File: config.mk
export PLATFORM = asap7
export DESIGN_NAME = mac_accumulator
export DESIGN_NICKNAME = d
export VERILOG_FILES = /design/src/rtl/mac_accumulator.sv
export SDC_FILE = /design/constraint.sdc
export NUM_CORES = 1
export LEC_CHECK = 0
export BUFFER_PORTS_ARGS = -buffer_cell BUFx3_ASAP7_75t_R
export CAP_MARGIN = 20
export CORE_ASPECT_RATIO = 1.75
export CORE_UTILIZATION = 47
export CORNER = TC
export DETAILED_ROUTE_END_ITERATION = 7
export PLACE_DENSITY = 0.68
export RECOVER_POWER = 100
export SYNTH_ARGS = -nofsm -noshare
export SYNTH_HDL_FRONTEND = slang
export SYNTH_SLANG_ARGS = --single-unit
File: constraint.sdc
# times in ps, capacitances in fF
create_clock -name clk -period 817 [get_ports clk]
set_input_delay 40.85 -clock clk [delete_from_list [all_inputs] [get_ports clk]]
set_output_delay 40.85 -clock clk [all_outputs]
set_load 0.5 [all_outputs]
File: src/rtl/mac_accumulator.sv
// Multiply-accumulate stage: a 4x4 tree multiplier feeds a product register, whose values
// are summed per frame (closed by in_last) with saturation and handed out over valid/ready.

module main (
  input  logic [3:0] x,
  input  logic [3:0] y,
  output logic [7:0] o
);

  logic [7:0] r0, r1, r2, r3;
  logic [7:0] s1, c1, s2, c2;
  logic [7:0] g0, p0, g1, p1, g2, p2, g3;

  always_comb begin
    r0 = {4'b0000, x & {4{y[0]}}};
    r1 = {3'b000, x & {4{y[1]}}, 1'b0};
    r2 = {2'b00, x & {4{y[2]}}, 2'b00};
    r3 = {1'b0, x & {4{y[3]}}, 3'b000};

    // Two carry-save levels compress the four partial-product rows into a sum/carry pair.
    // The product never exceeds 225, so nothing is lost by dropping carries past bit 7.
    s1 = r0 ^ r1 ^ r2;
    c1 = ((r0 & r1) | (r0 & r2) | (r1 & r2)) << 1;
    s2 = s1 ^ c1 ^ r3;
    c2 = ((s1 & c1) | (s1 & r3) | (c1 & r3)) << 1;

    // Kogge-Stone prefix adder resolves the final sum/carry pair.
    g0 = s2 & c2;
    p0 = s2 ^ c2;
    g1 = g0;
    p1 = p0;
    for (int i = 1; i < 8; i++) begin
      g1[i] = g0[i] | (p0[i] & g0[i-1]);
      p1[i] = p0[i] & p0[i-1];
    end
    g2 = g1;
    p2 = p1;
    for (int i = 2; i < 8; i++) begin
      g2[i] = g1[i] | (p1[i] & g1[i-2]);
      p2[i] = p1[i] & p1[i-2];
    end
    g3 = g2;
    for (int i = 4; i < 8; i++) begin
      g3[i] = g2[i] | (p2[i] & g2[i-4]);
    end
    o = p0 ^ {g3[6:0], 1'b0};
  end

endmodule

module mac_accumulator #(
  parameter int ACC_W = 16,
  parameter int CNT_W = 8
) (
  input  logic             clk,
  input  logic             rst,
  input  logic             in_valid,
  output logic             in_ready,
  input  logic [3:0]       x,
  input  logic [3:0]       y,
  input  logic             in_last,
  output logic             out_valid,
  input  logic             out_ready,
  output logic [ACC_W-1:0] acc_out,
  output logic [CNT_W-1:0] out_count,
  output logic             overflow
);

  // Handshakes: a transfer happens on a rising edge where valid && ready are both high;
  // the sender holds data stable while valid && !ready, and valid never waits on ready.
  typedef enum logic {S_IDLE, S_VALID} res_state_t;

  res_state_t       state_q, state_d;
  logic [7:0]       prod, prod_q;
  logic             pv_q, last_q;
  logic [ACC_W-1:0] acc, sat_sum;
  logic [CNT_W-1:0] cnt, cnt_inc;
  logic             ovf, carry;
  logic [ACC_W:0]   sum;
  logic             consume, accept, last_consume;

  main u_mult (
    .x(x),
    .y(y),
    .o(prod)
  );

  // A last product may only retire when the result slot is free or being emptied this cycle.
  assign consume      = pv_q && !(last_q && out_valid && !out_ready);
  assign last_consume = consume && last_q;
  assign in_ready     = !rst && (!pv_q || consume);
  assign accept       = in_valid && in_ready;

  assign sum     = {1'b0, acc} + {{(ACC_W-7){1'b0}}, prod_q};
  assign carry   = sum[ACC_W];
  assign sat_sum = carry ? {ACC_W{1'b1}} : sum[ACC_W-1:0];
  assign cnt_inc = (&cnt) ? cnt : cnt + CNT_W'(1);

  always_ff @(posedge clk) begin
    if (rst) begin
      prod_q <= '0;
      last_q <= 1'b0;
      pv_q   <= 1'b0;
    end else if (accept) begin
      prod_q <= prod;
      last_q <= in_last;
      pv_q   <= 1'b1;
    end else if (consume) begin
      pv_q   <= 1'b0;
    end
  end

  always_ff @(posedge clk) begin
    if (rst) begin
      acc <= '0;
      cnt <= '0;
      ovf <= 1'b0;
    end else if (consume) begin
      if (last_q) begin
        acc <= '0;
        cnt <= '0;
        ovf <= 1'b0;
      end else begin
        acc <= sat_sum;
        cnt <= cnt_inc;
        ovf <= ovf | carry;
      end
    end
  end

  always_ff @(posedge clk) begin
    if (rst) begin
      acc_out   <= '0;
      out_count <= '0;
      overflow  <= 1'b0;
    end else if (last_consume) begin
      acc_out   <= sat_sum;
      out_count <= cnt_inc;
      overflow  <= ovf | carry;
    end
  end

  always_ff @(posedge clk) begin
    if (rst) state_q <= S_IDLE;
    else     state_q <= state_d;
  end

  always_comb begin
    state_d = state_q;
    case (state_q)
      S_IDLE:  if (last_consume) state_d = S_VALID;
      S_VALID: if (!last_consume && out_ready) state_d = S_IDLE;
      default: state_d = S_IDLE;
    endcase
  end

  always_comb begin
    out_valid = (state_q == S_VALID);
  end

endmodule
# Word level (Yosys, flattened, before mapping)
# Index checks and enable logic that the tools add are counted.
# word_totals
reg_bits	61
latchBits	0
ram_bits	0
mem_bits_ro	0
output_inout_bits	27
elab_cells	96
mem_count	0
# classes
add_sub_neg	2
multipliers	0
n_div	0
n_lt_le_gt_ge	0
eq_ne	0
shift	0
mux	10
bitwise_logic	59
n_reduce_logical	15
# op_table
op	n
$mux W16	2
$and A7 B7 Y7	4
$xor A8 B8 Y8	3
$and A1 B1 Y1	22
$or A7 B7 Y7	3
$add A16 B8 Y17	1
$and A4 B4 Y4	4
$mux W8	2
$or A1 B1 Y1	15
$add A8 B1 Y8 const B	1
$reduce_and A8 Y1	1
$xor A8 B7 Y8	1
$logic_and A1 B1 Y1	7
$or A7 B6 Y7	1
$and A4 B6 Y6	1
$and A5 B6 Y6	1
$xor A5 B6 Y6	1
$and A4 B5 Y5	1
$logic_not A1 Y1	5
$mux W1	5
$xor A4 B5 Y5	1
$pmux W1 S2	1
$reduce_bool A2 Y1	1
$logic_or A1 B1 Y1	1
$not A1 Y1	1

# Logic depth before layout (Yosys ltp)
# Gate-level depths: netlist of run 1.
# logic_depth
depth_word	14
ltp_mapped	11
mapped_depth_nobuf	9

# Cells and area by module
# A second synthesis of run 1 with hierarchy kept.
# hier_totals
cells_unflattened	424
area_unflattened_um2	53.742
# modules_own_cells
mod	n_inst	cells_each	area_each_um2
mac_accumulator	1	368	47.400
main	1	56	6.342

# Worst setup path after synthesis of run 1
# OpenSTA, ideal clock, no wires.
# synth_path
kind	in2reg
start	input x[3]
end	register prod_q[5]
setup_ps	20.7
arrival_ps	348.6
required_ps	796.3
path_slack_ps	447.6
stages	11
path_buffers	2
path_cell_list	BUFx2 > AND2x2 > FAx1 > INVx1 > FAx1 > OR2x2 > BUFx2 > FAx1 > XOR2x2 > XNOR2x2 > OAI21x1
# synth_via
elab_chain_len	12
elab_cells_between_ends	28
# synth_lines
item	line_no	rtl
from (decl)	59	input logic [3:0] x,
$and A4 B4 Y4	15	r0 = {4'b0000, x & {4{y[0]}}};
$and A4 B5 Y5 (tied with other cells)	23	c1 = ((r0 & r1) | (r0 & r2) | (r1 & r2)) << 1;
$or A7 B7 Y7 or $xor A5 B6 Y6 (tied branches)	23, 22	
$or A7 B6 Y7 or $and A7 B7 Y7 (tied branches)	23, 25	
$xor A8 B8 Y8 or $or A7 B7 Y7 (tied branches)	24, 25	
$xor A8 B7 Y8 or $or A7 B7 Y7 (tied branches)	24, 25	
$xor A8 B8 Y8	29	p0 = s2 ^ c2;
$and A1 B1 Y1, on equally long branches	33, 34	
$or A1 B1 Y1 (tied with other cells)	33	g1[i] = g0[i] | (p0[i] & g0[i-1]);
$or A1 B1 Y1 or $and A1 B1 Y1 (tied branches)	39, 44	
$or A1 B1 Y1	44	g3[i] = g2[i] | (p2[i] & g2[i-4]);
$xor A8 B8 Y8 *	46	o = p0 ^ {g3[6:0], 1'b0};
to (signal assigned)	105	prod_q <= prod;
to (decl)	74	logic [7:0] prod, prod_q;
# Mark *: on every way between the ends. The rest lies on a longest branch, timed or not.
# A chain may end at the register's enable or synchronous reset.

# Worst setup path after layout of run 1
# layout_path
start	register last_q
end	register acc_out[10]
# layout_via
elab_chain_len	5
# layout_lines
item	line_no	rtl
from (decl)	75	logic pv_q, last_q;
from (signal assigned)	106	last_q <= in_last;
$logic_and A1 B1 Y1 (2 in series)	89	assign consume = pv_q && !(last_q && out_valid && !out_ready);
$logic_not A1 Y1	89	
$logic_and A1 B1 Y1	89	
$logic_and A1 B1 Y1 *	90	assign last_consume = consume && last_q;
to (signal assigned)	137	acc_out <= sat_sum;
to (decl)	64	output logic [ACC_W-1:0] acc_out,
# Marks and branches as above.

==> results of run 1 <==
[sequential cells by signal, indices dropped and copies added (netlist names)]
| signal | flops |
|---|---|
| acc | 16 |
| acc_out | 16 |
| cnt | 8 |
| out_count | 8 |
| prod_q | 8 |
| last_q | 1 |
| out_valid | 1 |
| overflow | 1 |
| ovf | 1 |
| pv_q | 1 |
[power by group]
part	internal (mW)	switching [mW]
combinational	0.0147	0.0149
sequential	0.0912	0.00359
clock	0.0282	0.0308
total	0.134	0.0493
[worst max-delay path: stages, from the launching register on]
cell	delay [ps]
DFFHQNx1	107
OAI21x1	97
OR3x1	87
INVx1	73
AO22x1	48
AO21x1	23
[cells in the mapped netlist, drive strengths merged (2+ instances only)]
library cell and count:
XOR2 8, AND2 27, XNOR2 16, AOI21 9, OA211 4, AND4 3, NOR2 9, OR4 4
MAJ 7, OR2 15, INV 52, DFFHQN 61, AO32 6, FA 6, OR3 27, AND3 7
OA21 27, BUF 21, AO21 30, OAI22 18, NAND2 14, NOR3 2, OR5 2, OAI21 17
AO22 8
[through the flow]
step	hold WS, ps	std cells	power (mW)	setup slack [ps]
after floorplan	46.0	403	0.124	448
after global placement	52.0	521	0.128	383
after detailed placement	52.2	521	0.128	379
after CTS	7.11	538	0.184	375
after global routing	4.23	538	0.188	353
final	6.16	538	0.183	369
[path summary, 6_finish.rpt]
kind / slack (ps) / from / endpoint
setup reg to reg: 369 / last_q / acc_out[10]
setup / recovery: 369 / last_q / acc_out[10]
hold reg to reg: 53 / out_count[7] / out_count[7]
hold / removal: 6 / rst / pv_q
[cell families (layout without fill, tap and decap cells)]
family | Yosys count | count (layout) | synth area share (%)
buffers and inverters | 73 | 108 | 7.57
AND/OR/NAND/NOR | 110 | 110 | 19.5
adder cells (fa/ha/maj) | 13 | 13 | 4.17
flip-flops | 61 | 61 | 34.6
AO/OA/AOI/OAI | 122 | 122 | 26.7
XOR/XNOR | 24 | 24 | 7.49
[timing repair]
item,CTS,global route
hold endpoints to repair,2,0
hold buffers,2,0
setup endpoints to repair,0,0
[cell type report]
type	instances	share of cell area, %
sequential	61	31.1
timing repair buffer	41	5.50
clock inverter	1	0.127
clock buffer	14	2.39
inverter	52	3.97
multi-input combinational	269	51.8
tap	100	5.10
[per-layer routing]
layer  global-route usage, %  up-vias  routed length (um)
M7                         0        -                   0
M6                         0        0                   0
M5                      2.71        0                  32
M4                      2.38       33                  54
M3                      18.3      136                 534
M2                      12.5     1863                 295
M1                         -     1420                   -
==> flow_metrics.env, run 1 <==
export IMPL_outcome="complete, no violations"
export IMPL_fin_area_um2=57.2
export IMPL_cp_start_kind="flop"
export IMPL_cts_sinks=61
export IMPL_final_util_pct=54.1
export IMPL_ir_drop_mv=0.816
export IMPL_multi_input_area_um2=29.7
export IMPL_die_w_um=9.91
export IMPL_numCtsBuffers=9
export IMPL_crit_path_end_kind="flop"
export IMPL_area_growth_pct=11.3
export IMPL_crit_arrival_ps=506
export IMPL_insertedDiodeCount=0
export IMPL_vias=3452
export IMPL_synthFlopType="DFFHQNx1"
export IMPL_p_leak_nw=52.3
export IMPL_yosysSeqAreaShare_pct=34.6
export IMPL_wl_per_cell_um=1.70
export IMPL_gp_congestion=0.559
export IMPL_hold_class="input pin to flop"
export IMPL_min_period_ps=448
export IMPL_layout_drive_gt1_share_pct=37.2
export IMPL_cp_max_fo=18
export IMPL_yosys_warnings=1
export IMPL_synth_net_count=422
export IMPL_maxSlewViolCount=0
export IMPL_ys_seq_elements=61
export IMPL_drt_pass1_iter_count=4
export IMPL_relSlewSlack_pct=43.8
export IMPL_synthDistinctLibCells=32
export IMPL_clockRootBuffer="BUFx4"
export IMPL_clk_path_buf_depth=2
export IMPL_netlist_instances=403
export IMPL_grtUsageTotal_pct=7.49
export IMPL_finalCritPeriodShare_pct=54.9
export IMPL_synth_top_area_cell="DFFHQNx1"
export IMPL_syn_area_um2=51.4
export IMPL_final_common_cell="DFFHQNx1"
export IMPL_grt_first_pass_wirelength_mm=1.49
export IMPL_core_um2=106
export IMPL_place_area_um2=56.1
export IMPL_syn_area_per_cell_um2=0.128
export IMPL_worstSetupPathType="flop to flop"
export IMPL_final_cell_mix="DFFHQNx1, INVx1, BUFx2, AO21x1"
export IMPL_clkTransAtPathRegs_ps=19
export IMPL_ios=40
export IMPL_setup_viol=0
export IMPL_finalHoldViolations=0
export IMPL_num_rows=50
export IMPL_crit_required_ps=875
export IMPL_synthTopCellsByArea="DFFHQNx1, OA21x2, AO21x1"
export IMPL_ant_nets=0
export IMPL_grt_pass1_vias=3339
export IMPL_min_path_cells=2
export IMPL_rsz0062_at_grt="no"
export IMPL_async_flop_share_pct=0
export IMPL_maxCapViolations=0
export IMPL_cts_resized=0
export IMPL_cts_setup_buffers=0
export IMPL_h_tree_depth=3
export IMPL_fmax_mhz=2230
export IMPL_skew_ps=3.38
export IMPL_drt_iter0_drc=66
export IMPL_drc=0
export IMPL_post_drt_via_cell_ratio=6.42
export IMPL_p_per_area_nw_per_um2=3210
export IMPL_worstRegToRegCells=5
export IMPL_cts_tree="done"
export IMPL_clk_latency_ps=62
export IMPL_yosysTopAreaCellShare_pct=34.6
export IMPL_io_buffers=39
export IMPL_grt_overflow=0
export IMPL_layout_nets=453
export IMPL_dieArea_um2=157
export IMPL_initial_utilization_pct=48.6
export IMPL_fillerInstances=601
export IMPL_die_y_um=15.8
export IMPL_seqCellArea_um2=17.8
export IMPL_dp_hpwl_um=716
export IMPL_wirelength_um=916
export IMPL_grt_max_degree=24
export IMPL_worstMarginPinSlew_ps=180
export IMPL_timing_setup_tns_ps=0
Power figures use the tool's default switching activity.
==> run 2: changes to the inputs <==
- clock period: 817 -> 455 ps (I/O delays scaled with it)
==> flow_metrics.env, run 2 (synthesis results as in run 1) <==
export IMPL_layout_nets=464
export IMPL_fmax_mhz=2590
export IMPL_cts_sinks=61
export IMPL_skew_ps=4.44
export IMPL_final_cell_mix="DFFHQNx1, INVx1, BUFx2, AO21x1"
export IMPL_outcome="complete, no violations"
export IMPL_p_per_area_nw_per_um2=6490
export IMPL_power_frac_comb_pct=14.5
export IMPL_crit_required_ps=505
export IMPL_initial_utilization_pct=48.6
export IMPL_cts_resized=0
export IMPL_gp_congestion=0.556
export IMPL_drc=0
export IMPL_cts_tree="done"
export IMPL_wl_per_cell_um=1.70
export IMPL_area_growth_pct=14.7
export IMPL_clk_latency_ps=62
export IMPL_clk_path_buf_depth=2
export IMPL_p_clk_share_pct=41.3
export IMPL_layout_drive_gt1_share_pct=38.9
export IMPL_cp_slowest_cell="DFFHQNx1"
export IMPL_cp_top_family="compound AO/OA/AOI/OAI gates"
export IMPL_grt_pass1_vias=3409
export IMPL_cp_num_buf_inv=1
export IMPL_timing_setup_tns_ps=0
export IMPL_p_leak_nw=54.9
export IMPL_worstSetupPathType="flop to flop"
export IMPL_power_frac_seq_pct=44.2
export IMPL_ir_drop_mv=2.04
export IMPL_insertedDiodeCount=0
export IMPL_min_period_ps=386
export IMPL_post_drt_via_cell_ratio=6.31
export IMPL_drt_iter0_drc=51
export IMPL_cpMostUsedCell="MAJx2"
export IMPL_drt_pass1_iter_count=4
export IMPL_cp_max_fo=14
export IMPL_critical_path_max_stage_delay_ps=74
export IMPL_worstMarginPinSlew_ps=167
export IMPL_clockRootBuffer="BUFx4"
export IMPL_relSlewSlack_pct=47.9
export IMPL_crit_arrival_ps=436
export IMPL_die_y_um=15.8
export IMPL_ios=40
export IMPL_final_util_pct=55.8
export IMPL_p_total_mw=0.383
export IMPL_ant_nets=0
export IMPL_grtUsageTotal_pct=7.72
export IMPL_maxCapViolations=0
export IMPL_p_sw_share_pct=25.0
export IMPL_crit_path_end_kind="flop"
export IMPL_setup_viol=0
export IMPL_intPower_mw=0.287
export IMPL_maxSlewViolCount=0
export IMPL_die_w_um=9.91
export IMPL_finalCritPeriodShare_pct=84.7
export IMPL_cp_start_kind="flop"
export IMPL_final_common_cell="DFFHQNx1"
export IMPL_wirelength_um=936
export IMPL_finalHoldViolations=0
export IMPL_core_um2=106
export IMPL_reg_top3="acc (16), acc_out (16)"
export IMPL_io_buffers=39
export IMPL_grt_first_pass_wirelength_mm=1.54
export IMPL_worstPathCellList="OR2x2 -> FAx1 -> INVx1 -> MAJx2 -> MAJx2 -> OA21x2 -> NOR2x1 -> AO32x1 -> AO21x1"
export IMPL_vias=3468
export IMPL_clkTransAtPathRegs_ps=22
export IMPL_dp_hpwl_um=735
export IMPL_p_sw_mw=0.0957
export IMPL_rsz0062_at_grt="no"
export IMPL_grt_max_degree=18
export IMPL_dieArea_um2=157
export IMPL_h_tree_depth=3
export IMPL_hold_class="input pin to flop"
export IMPL_grt_overflow=0
export IMPL_num_rows=50
export IMPL_numCtsBuffers=9
-- run 2: cell types whose count changed in the layout (fill, tap and decap cells not counted) --
cell | before | now
BUFx2 | 33 | 40
BUFx10 | 0 | 4
BUFx4f | 2 | 0
BUFx24 | 0 | 1
BUFx3 | 11 | 12
INVx5 | 0 | 1
-- run 2: final cells by class --
cell class / count / area (um^2)
Tap cell: 100 / 2.92
Inverter: 52 / 2.27
Clock buffer: 14 / 2.17
Clock inverter: 2 / 0.175
Timing Repair Buffer: 52 / 3.97
Multi-Input combinational cell: 269 / 29.7
Sequential cell: 61 / 17.8
Fill cell: 639 / 46.8
-- run 2: power groups by stage --
stage | Sequential, mW | Combinational, mW | Clock (mW)
after floorplan | 0.174 | 0.0487 | 0
after global placement | 0.176 | 0.0547 | 0
after global routing | 0.170 | 0.0582 | 0.164
after detailed placement | 0.176 | 0.0550 | 0
final | 0.169 | 0.0553 | 0.158
after CTS | 0.169 | 0.0563 | 0.159
-- run 2: worst paths after layout --
path	startpoint	endpoint	slack [ps]	depth (start not counted)
max reg2reg	prod_q[0]	acc[14]	69	9
min reg2reg	out_count[7]	out_count[7]	52	1
min	y[3]	prod_q[7]	4	4
max	prod_q[0]	acc[14]	69	9
-- run 2: timing repair --
item | CTS | global route
setup buffers | 0 | 0
endpoints found under the hold margin | 9 | 0
hold buffers | 9 | 0
-- run 2: worst register-to-register path, stage by stage (launching register included) --
cell	delay [ps]
DFFHQNx1	74
OR2x2	37
FAx1	31
INVx1	18
MAJx2	31
MAJx2	31
OA21x2	44
NOR2x1	51
AO32x1	41
AO21x1	17
-- run 2: routing by layer --
| metal | part of all wire (%) | GRT usage (%) | wire, um |
|---|---|---|---|
| M6 | 0 | 0 | 0 |
| M3 | 57 | 18.4 | 535 |
| M7 | 0 | 0 | 0 |
| M5 | 4.8 | 3.38 | 45 |
| M2 | 33 | 13.0 | 307 |
| M4 | 5.0 | 2.41 | 47 |
-- run 2: stage by stage --
stage	area [um^2]	worst slack [ps]	std cells	hold WS, ps
after floorplan	51.4	96.0	403	27.9
after CTS	59.5	72.4	550	1.74
after detailed placement	56.5	70.7	525	47.1
final	58.9	69.4	550	3.98
after global placement	56.5	75.5	525	46.3
after global routing	58.9	54.1	550	1.53
